### src/rtl/rv32im_lsu_bus.sv
// rv32im_lsu_bus: sequential load/store unit between the EXU memory stage and a
// single-port request/grant/response memory bus. One access in flight at a time.
// Misaligned accesses either fault immediately or become two aligned word beats.
// Opcode encoding (LSU_OPCODE_WIDTH bits): LB=0 LH=1 LW=2 LBU=3 LHU=4 SB=5 SH=6 SW=7;
// any other code behaves as LW.
`timescale 1ns/1ps

module rv32im_lsu_bus #(
  parameter int ADDR_WIDTH       = 32,
  parameter int MISALIGN_MODE    = 0,
  parameter int TIMEOUT_CYCLES   = 0,
  parameter int LSU_OPCODE_WIDTH = 4
) (
  input  logic                        clk_i,
  input  logic                        rst_i,
  input  logic                        req_valid_i,
  output logic                        req_ready_o,
  input  logic [LSU_OPCODE_WIDTH-1:0] lsu_opcode_i,
  input  logic [ADDR_WIDTH-1:0]       addr_mem_i,
  input  logic [31:0]                 val_memwr_i,
  output logic                        rsp_valid_o,
  output logic                        rsp_err_o,
  output logic [31:0]                 val_memrd_o,
  output logic                        mem_req_o,
  output logic                        mem_we_o,
  output logic [ADDR_WIDTH-1:0]       mem_addr_o,
  output logic [3:0]                  mem_be_o,
  output logic [31:0]                 val_memwr_o,
  input  logic                        mem_gnt_i,
  input  logic                        mem_rvalid_i,
  input  logic [31:0]                 val_memrd_i,
  input  logic                        mem_err_i
);

  localparam logic [LSU_OPCODE_WIDTH-1:0] OP_LB  = LSU_OPCODE_WIDTH'(0);
  localparam logic [LSU_OPCODE_WIDTH-1:0] OP_LH  = LSU_OPCODE_WIDTH'(1);
  localparam logic [LSU_OPCODE_WIDTH-1:0] OP_LW  = LSU_OPCODE_WIDTH'(2);
  localparam logic [LSU_OPCODE_WIDTH-1:0] OP_LBU = LSU_OPCODE_WIDTH'(3);
  localparam logic [LSU_OPCODE_WIDTH-1:0] OP_LHU = LSU_OPCODE_WIDTH'(4);
  localparam logic [LSU_OPCODE_WIDTH-1:0] OP_SB  = LSU_OPCODE_WIDTH'(5);
  localparam logic [LSU_OPCODE_WIDTH-1:0] OP_SH  = LSU_OPCODE_WIDTH'(6);
  localparam logic [LSU_OPCODE_WIDTH-1:0] OP_SW  = LSU_OPCODE_WIDTH'(7);

  localparam logic        SPLIT_EN   = (MISALIGN_MODE != 0);
  localparam logic        TIMEOUT_EN = (TIMEOUT_CYCLES != 0);
  localparam logic [15:0] TO_LIM     = (TIMEOUT_CYCLES > 0) ? 16'(TIMEOUT_CYCLES - 1) : 16'd0;

  localparam logic [1:0] SZ_B = 2'd0;
  localparam logic [1:0] SZ_H = 2'd1;
  localparam logic [1:0] SZ_W = 2'd2;

  typedef enum logic [2:0] {
    S_IDLE  = 3'd0,
    S_REQ1  = 3'd1,
    S_WAIT1 = 3'd2,
    S_REQ2  = 3'd3,
    S_WAIT2 = 3'd4,
    S_RESP  = 3'd5
  } state_t;

  // Sign- or zero-extend the selected low byte/half; words pass through.
  function automatic logic [31:0] load_ext(input logic [31:0] v, input logic [1:0] sz,
                                           input logic uns);
    logic [31:0] r;
    case (sz)
      SZ_B:    r = uns ? {24'd0, v[7:0]}  : {{24{v[7]}}, v[7:0]};
      SZ_H:    r = uns ? {16'd0, v[15:0]} : {{16{v[15]}}, v[15:0]};
      default: r = v;
    endcase
    return r;
  endfunction

  state_t                      state_r, state_s;
  logic                        err_s;
  logic [LSU_OPCODE_WIDTH-1:0] op_r;
  logic [ADDR_WIDTH-1:0]       addr_r;
  logic [31:0]                 wdata_r;
  logic [31:0]                 word1_r;
  logic                        split_r;
  logic [15:0]                 cnt_r;

  logic                        req_ready_r, rsp_valid_r, rsp_err_r;
  logic [31:0]                 rdata_r;
  logic                        mem_req_r, mem_we_r;
  logic [ADDR_WIDTH-1:0]       mem_addr_r;
  logic [3:0]                  mem_be_r;
  logic [31:0]                 mem_wdata_r;

  logic [LSU_OPCODE_WIDTH-1:0] cur_op_s;
  logic [ADDR_WIDTH-1:0]       cur_addr_s;
  logic [31:0]                 cur_wdata_s;
  logic [1:0]                  size_s;
  logic                        store_s, uns_s;
  logic [1:0]                  off_s;
  logic [3:0]                  mask_s;
  logic [7:0]                  be64_s;
  logic [63:0]                 data64_s;
  logic                        misal_s;
  logic [ADDR_WIDTH-1:0]       base_s, next_addr_s;
  logic                        timeout_s, accept_s;
  logic [31:0]                 lw_lo_s;
  logic [23:0]                 lw_hi_s;
  logic [31:0]                 sel_s;

  // In IDLE the live request drives lane math so the first beat is ready at accept.
  always_comb begin
    cur_op_s    = op_r;
    cur_addr_s  = addr_r;
    cur_wdata_s = wdata_r;
    if (state_r == S_IDLE) begin
      cur_op_s    = lsu_opcode_i;
      cur_addr_s  = addr_mem_i;
      cur_wdata_s = val_memwr_i;
    end else begin
      cur_op_s    = op_r;
      cur_addr_s  = addr_r;
      cur_wdata_s = wdata_r;
    end
  end

  // Opcode decode into access size, direction and signedness.
  always_comb begin
    size_s  = SZ_W;
    store_s = 1'b0;
    uns_s   = 1'b0;
    case (cur_op_s)
      OP_LB:   size_s = SZ_B;
      OP_LH:   size_s = SZ_H;
      OP_LW:   size_s = SZ_W;
      OP_LBU:  begin size_s = SZ_B; uns_s = 1'b1; end
      OP_LHU:  begin size_s = SZ_H; uns_s = 1'b1; end
      OP_SB:   begin size_s = SZ_B; store_s = 1'b1; end
      OP_SH:   begin size_s = SZ_H; store_s = 1'b1; end
      OP_SW:   begin size_s = SZ_W; store_s = 1'b1; end
      default: size_s = SZ_W;
    endcase
  end

  // Lane placement: byte enables and store data for both possible beats.
  always_comb begin
    off_s = cur_addr_s[1:0];
    case (size_s)
      SZ_B:    begin mask_s = 4'b0001; misal_s = 1'b0; end
      SZ_H:    begin mask_s = 4'b0011; misal_s = off_s[0]; end
      default: begin mask_s = 4'b1111; misal_s = (off_s != 2'b00); end
    endcase
    be64_s      = {4'b0000, mask_s} << off_s;
    data64_s    = {32'd0, cur_wdata_s} << {off_s, 3'b000};
    base_s      = {cur_addr_s[ADDR_WIDTH-1:2], 2'b00};
    next_addr_s = base_s + ADDR_WIDTH'(4);
    timeout_s   = TIMEOUT_EN && (cnt_r == TO_LIM);
    accept_s    = req_valid_i && (state_r == S_IDLE);
  end

  // Merge the two words and pick the addressed bytes; word2 only matters when split.
  always_comb begin
    if (state_r == S_WAIT1) begin
      lw_lo_s = val_memrd_i;
    end else begin
      lw_lo_s = word1_r;
    end
    if (state_r == S_WAIT2) begin
      lw_hi_s = val_memrd_i[23:0];
    end else begin
      lw_hi_s = 24'd0;
    end
    case (off_s)
      2'd0:    sel_s = lw_lo_s;
      2'd1:    sel_s = {lw_hi_s[7:0],  lw_lo_s[31:8]};
      2'd2:    sel_s = {lw_hi_s[15:0], lw_lo_s[31:16]};
      default: sel_s = {lw_hi_s[23:0], lw_lo_s[31:24]};
    endcase
  end

  // Next-state logic and error classification for the response.
  always_comb begin
    state_s = state_r;
    err_s   = 1'b0;
    case (state_r)
      S_IDLE: begin
        if (req_valid_i) begin
          if (misal_s && !SPLIT_EN) begin
            state_s = S_RESP;
            err_s   = 1'b1;
          end else begin
            state_s = S_REQ1;
          end
        end else begin
          state_s = S_IDLE;
        end
      end
      S_REQ1: begin
        if (mem_gnt_i) state_s = S_WAIT1;
        else           state_s = S_REQ1;
      end
      S_WAIT1: begin
        if (mem_rvalid_i) begin
          if (mem_err_i) begin
            state_s = S_RESP;
            err_s   = 1'b1;
          end else if (split_r) begin
            state_s = S_REQ2;
          end else begin
            state_s = S_RESP;
          end
        end else if (timeout_s) begin
          state_s = S_RESP;
          err_s   = 1'b1;
        end else begin
          state_s = S_WAIT1;
        end
      end
      S_REQ2: begin
        if (mem_gnt_i) state_s = S_WAIT2;
        else           state_s = S_REQ2;
      end
      S_WAIT2: begin
        if (mem_rvalid_i) begin
          state_s = S_RESP;
          err_s   = mem_err_i;
        end else if (timeout_s) begin
          state_s = S_RESP;
          err_s   = 1'b1;
        end else begin
          state_s = S_WAIT2;
        end
      end
      S_RESP:  state_s = S_IDLE;
      default: state_s = S_IDLE;
    endcase
  end

  // State, captured request, first read word and timeout counter.
  always_ff @(posedge clk_i) begin
    if (rst_i) begin
      state_r <= S_IDLE;
      op_r    <= '0;
      addr_r  <= '0;
      wdata_r <= 32'd0;
      word1_r <= 32'd0;
      split_r <= 1'b0;
      cnt_r   <= 16'd0;
    end else begin
      state_r <= state_s;
      if (accept_s) begin
        op_r    <= lsu_opcode_i;
        addr_r  <= addr_mem_i;
        wdata_r <= val_memwr_i;
        split_r <= misal_s && SPLIT_EN;
      end
      if ((state_r == S_WAIT1) && mem_rvalid_i) begin
        word1_r <= val_memrd_i;
      end
      if (((state_s == S_WAIT1) && (state_r != S_WAIT1)) ||
          ((state_s == S_WAIT2) && (state_r != S_WAIT2))) begin
        cnt_r <= 16'd0;
      end else if ((state_r == S_WAIT1) || (state_r == S_WAIT2)) begin
        cnt_r <= cnt_r + 16'd1;
      end else begin
        cnt_r <= 16'd0;
      end
    end
  end

  // Outputs registered from the next state so they change cleanly with it.
  always_ff @(posedge clk_i) begin
    if (rst_i) begin
      req_ready_r <= 1'b1;
      rsp_valid_r <= 1'b0;
      rsp_err_r   <= 1'b0;
      rdata_r     <= 32'd0;
      mem_req_r   <= 1'b0;
      mem_we_r    <= 1'b0;
      mem_addr_r  <= '0;
      mem_be_r    <= 4'd0;
      mem_wdata_r <= 32'd0;
    end else begin
      req_ready_r <= (state_s == S_IDLE);
      mem_req_r   <= (state_s == S_REQ1) || (state_s == S_REQ2);
      if (state_s == S_REQ1) begin
        mem_we_r    <= store_s;
        mem_addr_r  <= base_s;
        mem_be_r    <= be64_s[3:0];
        mem_wdata_r <= store_s ? data64_s[31:0] : 32'd0;
      end else if (state_s == S_REQ2) begin
        mem_we_r    <= store_s;
        mem_addr_r  <= next_addr_s;
        mem_be_r    <= be64_s[7:4];
        mem_wdata_r <= store_s ? data64_s[63:32] : 32'd0;
      end else begin
        mem_we_r    <= 1'b0;
        mem_addr_r  <= '0;
        mem_be_r    <= 4'd0;
        mem_wdata_r <= 32'd0;
      end
      rsp_valid_r <= (state_s == S_RESP);
      rsp_err_r   <= (state_s == S_RESP) && err_s;
      if ((state_s == S_RESP) && !err_s && !store_s) begin
        rdata_r <= load_ext(sel_s, size_s, uns_s);
      end else begin
        rdata_r <= 32'd0;
      end
    end
  end

  assign req_ready_o = req_ready_r;
  assign rsp_valid_o = rsp_valid_r;
  assign rsp_err_o   = rsp_err_r;
  assign val_memrd_o = rdata_r;
  assign mem_req_o   = mem_req_r;
  assign mem_we_o    = mem_we_r;
  assign mem_addr_o  = mem_addr_r;
  assign mem_be_o    = mem_be_r;
  assign val_memwr_o = mem_wdata_r;

endmodule

### config.mk
export PLATFORM = ihp-sg13g2
export DESIGN_NAME = rv32im_lsu_bus
export DESIGN_NICKNAME = d
export VERILOG_FILES = /design/src/rtl/rv32im_lsu_bus.sv
export SDC_FILE = /design/constraint.sdc
export NUM_CORES = 1
export LEC_CHECK = 0
export BUFFER_PORTS_ARGS = -buffer_cell sg13g2_buf_2
export CAP_MARGIN = 20
export CORE_MARGIN = 25
export CORE_UTILIZATION = 45
export CTS_CLUSTER_DIAMETER = 80
export DETAILED_ROUTE_END_ITERATION = 10
export PLACE_DENSITY = 0.66
export SLEW_MARGIN = 20
export SYNTH_ARGS = -nofsm -noshare
export SYNTH_HDL_FRONTEND = slang
export SYNTH_SLANG_ARGS = --single-unit
### constraint.sdc
create_clock -name clk_i -period 2.2 [get_ports clk_i]
set_input_delay 0.55 -clock clk_i [delete_from_list [all_inputs] [get_ports clk_i]]
set_output_delay 0.55 -clock clk_i [all_outputs]
set_load 0.01 [all_outputs]
==> results.toml, run 1 <==
[grt]
grt.total_usage = 0.0952
grt_pass1_vias = 11500
overflow = 0
grt_start_max_net_pins = 9
grt_pass1_wl_um = 81700
antenna_found_initial = 0

[yosys]
yosysWarnings = 1
ys_types = 38
yosysSeqAreaShare = 0.455
synth_comb_area_leader = "simple AND/OR/NAND/NOR gates"
synthXorXnorAreaFrac = 0.0190
synth_compound_area_frac = 0.163
yosys-top-cells-area = "dfrbpq_1, nand2_1, a21oi_1, mux2_1, o21ai_1"
synth.top_cell.area_share = 0.455
synth_area_per_cell_sq_um = 15.5
yosys.area.top_type = "dfrbpq_1"
ys_ff_latch = 206
synthMuxAreaShare = 0.0941
syn_inst = 1431
yosys.area_share.simple = 0.210
syn_area_sq_mm = 0.0222
synth_top_flop_cell = "dfrbpq_1"

[cts]
cts_hold_buffers = 0
insertion_delay_ns = 0.31
htreeDepth = 2
cts_resized = 0
cts_setup_buffers = 0
root_buffer = "buf_8"
cts_buffers = 33
cts_tree = "done"
clock_sinks = 206
path_clk_slew_ns = 0.03
clock_path_buffers = 3

[timing]
rsz0062_at_grt = "no"
setup_tns_ns = 0
period_minus_slack_ns = 1.99
finalSetupViolations = 0
finalCritPeriodShare = 0.907
slew-limit-headroom = 0.827
worst_pin_slew_ns = 0.433
finClkSkew_ns = 0.0111
drv_slew = 0
whs_ns = 0.296
drv_fanout = 0
fmax_mhz = 501
hold_viol_final = 0

[final_layout]
n_antenna_cell = 0
stdcell_count = 1916
area_delta_synth_final_pct = 22.2
fin_nets = 2018
final_util = 0.559
drive_gt1_frac = 0.138

[power]
cellPowerDensity_mw_per_mm2 = 397
vdd_ir_drop_max_uv = 9500
p_total_w = 0.0108
power.leakage_nw = 1470

[die]
dieHeight_um = 272
io-pin-count = 211
fp.dieW_um = 272
core_sq_mm = 0.0485
nWellTaps = 0
start_util = 0.457
rows = 58
die-area_sq_mm = 0.0740

[detailed_routing]
totalWireLength_um = 54600
vias = 11400
wl_per_cell_um = 28.5
drt-pass1-iter-count = 5
drc = 0
drt-vias-per-instance = 5.93
drt_iter0_drc = 805
ant_nets = 0

[setup_path]
cp.required_ns = 2.38
start_kind = "register"
crit_fanout = 7
crit_start = "state_r[1]"
r2r-start = "state_r[1]"
slowest_delay_ns = 0.24
cp.arrival_ns = 2.17
crit_type = "reg2reg"
cp_cell_sequence = "or3_1 > buf_2 > buf_1 > nand4_1 > a221oi_1 > buf_1 > and2_1 > nand3_1 > a221oi_1 > a21o_1"
slowest_stage = "dfrbpq_1"
end_kind = "register"

[placed_design]
hpwl_um = 44700
port_buffers = 208
place_inst = 1874
routabilityCongestion = 0.551

[worst_hold_path]
min-delay-path-class = "reg2reg"
hp-start = "addr_r[29]"

[status]
outcome = "finished clean"

[run]
maxCapViolations = 0
==> synth_stat cells (16+ instances only) <==
master / instances
a21o_1: 30
a21oi_1: 191
a221oi_1: 16
a22oi_1: 37
and2_1: 41
buf_1: 91
buf_2: 27
dfrbpq_1: 206
mux2_1: 95
nand2_1: 337
nand2b_1: 28
nand3_1: 57
nor2_1: 33
nor2b_1: 16
o21ai_1: 96
xor2_1: 17
==> report_power, final <==
group	switching [W]	internal, W
clock	0.00114	0.00217
sequential	0.0000943	0.00536
combinational	0.00121	0.000778
==> flip-flops by register name, indices dropped and copies added, names as in the netlist, 3 cells and up <==
signal and cells:
wdata_r 32, mem_be_o 4, mem_addr_o 30, word1_r 32, addr_r 32, state_r 3, val_memwr_o 32, op_r 4
val_memrd_o 32
==> through the flow <==
| stage | cell area [sq um] | worst slack, ns |
|---|---|---|
| 2_1_floorplan | 23700 | 0.333 |
| 3_3_place_gp | 25600 | 0.125 |
| 3_5_place_dp | 25600 | 0.0877 |
| 4_1_cts | 27100 | 0.106 |
| 5_1_grt | 27100 | 0.0302 |
| 6_report | 27100 | 0.206 |
==> final timing paths <==
check | to | slack (ns) | depth (start not counted)
setup / recovery | mem_addr_o[15] | 0.21 | 10
hold / removal | addr_r[29] | 0.30 | 2
setup reg to reg | mem_addr_o[15] | 0.21 | 10
hold reg to reg | addr_r[29] | 0.30 | 2
==> layout by cell type (no fill, tap or decap), types with 17 or more instances in the layout <==
cell type and count:
a21oi_1 191, nor2_1 33, buf_1 153, dfrbpq_1 206, nand2_1 337, mux2_1 95, buf_16 30, and2_1 41
xor2_1 17, a21o_1 30, nand3_1 57, tiehi 206, a22oi_1 37, buf_2 219, nand2b_1 28, o21ai_1 96
==> critical path: cells and delay by family (launching register included) <==
| family | cells | cell delay (ns) |
|---|---|---|
| compound gates | 3 | 0.45 |
| flops | 1 | 0.24 |
| buf+inv | 3 | 0.50 |
| simple gates | 4 | 0.70 |
==> area by class of cell <==
cell class	count	area [sq um]
Fill cell	2726	21400
Multi-Input combinational cell	1075	10800
Sequential cell	206	10100
Timing Repair Buffer	374	3130
Tie cell	208	1510
Clock buffer	36	1500
Inverter	14	76.2
Clock inverter	3	18.1
==> routing by layer <==
| layer | vias to the layer above | wire length (um) | track usage |
|---|---|---|---|
| Metal5 | - | 83 | 0 |
| Metal4 | 11 | 1830 | 0.000879 |
| Metal3 | 323 | 25900 | 0.163 |
| Metal2 | 5182 | 26800 | 0.222 |
| Metal1 | 5849 | - | - |
==> cell families after synthesis <==
logic type	after synthesis
other	2
buffers and inverters	148
AO/OA/AOI/OAI	370
XOR/XNOR	29
AND/OR/NAND/NOR	571
multiplexers	105
flip-flops	206
No activity file was read; power rests on OpenSTA's default activity.
==> inputs of run 2 (changes only) <==
- CORE_UTILIZATION: 45 -> 58
- PLACE_DENSITY: 0.66 -> 0.83
==> run 2 against run 1 <==
  * Core utilization up 16 points
  * Combinational power about the same
  * Worst hold slack better by 0.0013 ns
==> results.toml, run 2 (synthesized netlist as in run 1, its figures left out) <==
[die]
rows = 51
core_sq_mm = 0.0376
dieHeight_um = 246
nWellTaps = 0
start_util = 0.590
fp.dieW_um = 246
io-pin-count = 211
die-area_sq_mm = 0.0603

[grt]
grt_pass1_wl_um = 79600
grt_start_max_net_pins = 9
overflow = 0
antenna_found_initial = 0
grt.total_usage = 0.110
grt_pass1_vias = 11500

[worst_hold_path]
min_to = "addr_r[31]"
min-delay-path-class = "reg2reg"
hp-start = "addr_r[31]"
min_path_cells = 2

[final_layout]
drive_gt1_frac = 0.136
final_util = 0.718
mostFrequentLayoutCell = "nand2_1"
area_delta_synth_final_pct = 21.6
final_cell_mix = "nand2_1, buf_2, dfrbpq_1, tiehi, a21oi_1"
fin_nets = 2011
n_antenna_cell = 0

[setup_path]
r2r-end = "val_memrd_o[24]"
start_kind = "register"
crit_fanout = 8
crit_type = "reg2reg"
end_kind = "register"
r2r-start = "state_r[0]"
cp.required_ns = 2.37
cp.arrival_ns = 2.16
r2r_cells = 11
r2r_setup_slack_ns = 0.21

[timing]
setup_tns_ns = 0
drv_slew = 0
period_minus_slack_ns = 1.99
finalSetupViolations = 0
rsz0062_at_grt = "no"
drv_fanout = 0
finClkSkew_ns = 0.0127
fmax_mhz = 504
postLayoutSetupSlackWorst_ns = 0.214
worst_pin_slew_ns = 0.376
hold_viol_final = 0
finalCritPeriodShare = 0.903
slew-limit-headroom = 0.850

[cts]
path_clk_slew_ns = 0.03
insertion_delay_ns = 0.31
cts_hold_buffers = 0
htreeDepth = 2
cts_tree = "done"
cts_resized = 0
cts_setup_buffers = 0
clock_sinks = 206
cts_buffers = 32
root_buffer = "buf_8"
clock_path_buffers = 3

[detailed_routing]
drt-pass1-iter-count = 5
wl_per_cell_um = 27.2
drc = 0
ant_nets = 0
totalWireLength_um = 51800
drt-vias-per-instance = 6.06
vias = 11600
drt_iter0_drc = 821

[power]
vdd_ir_drop_max_uv = 12400
cellPowerDensity_mw_per_mm2 = 392
power.leakage_nw = 812

[placed_design]
hpwl_um = 42500
dp_slack_ns = 0.135
routabilityCongestion = 0.545
port_buffers = 208

[run]
maxCapViolations = 0

[status]
outcome = "finished clean"
[run 2: power by group]
group          internal (W)  switching [W]
sequential          0.00536      0.0000909
combinational      0.000766        0.00119
clock               0.00204        0.00111
total               0.00817        0.00239
[run 2: final cells by class]
class / instances / area, sq um
multi-input combinational: 1075 / 10800
fill: 1785 / 10600
sequential: 206 / 10100
timing repair buffer: 368 / 3070
tie: 208 / 1510
clock buffer: 34 / 1410
inverter: 14 / 76.2
clock inverter: 3 / 23.6
[run 2: how the worst max path moves through the flow]
stage | slack, ns | endpoint | start | cells after the start
final | 0.21 | val_memrd_o[24] | state_r[0] | 11
after global routing | 0.007 | val_memrd_o[21] | state_r[0] | 11
after CTS | 0.20 | mem_addr_o[31] | state_r[0] | 11
after detailed placement | 0.14 | val_memrd_o[24] | lsu_opcode_i[0] | 11
after global placement | 0.17 | mem_addr_o[31] | addr_mem_i[5] | 10
after floorplan | 0.33 | val_memwr_o[22] | lsu_opcode_i[2] | 12
[run 2: worst max-delay path, stage by stage, from the launching register on]
cell,delay [ns]
dfrbpq_1,0.22
nor3_2,0.16
buf_1,0.20
mux2_2,0.19
o21ai_1,0.12
buf_1,0.13
a221oi_1,0.18
nand4_1,0.16
buf_2,0.15
buf_1,0.12
buf_1,0.15
a21oi_1,0.09
[run 2: routing by layer]
layer / vias to the layer above / global-route usage / routed length [um]
Metal1: 5827 / - / -
Metal2: 5296 / 0.271 / 25800
Metal3: 415 / 0.178 / 23600
Metal4: 17 / 0.00148 / 2220
Metal5: - / 0.000792 / 156
[run 2: through the flow]
step	hold WS, ns	cells	power (W)	cell area (sq um)
2_1_floorplan	0.277	1637	0.00686	23700
3_3_place_gp	0.285	1871	0.00735	25500
3_5_place_dp	0.290	1871	0.00740	25500
4_1_cts	0.298	1908	0.0105	27000
5_1_grt	0.315	1908	0.0109	27000
6_report	0.297	1908	0.0106	27000
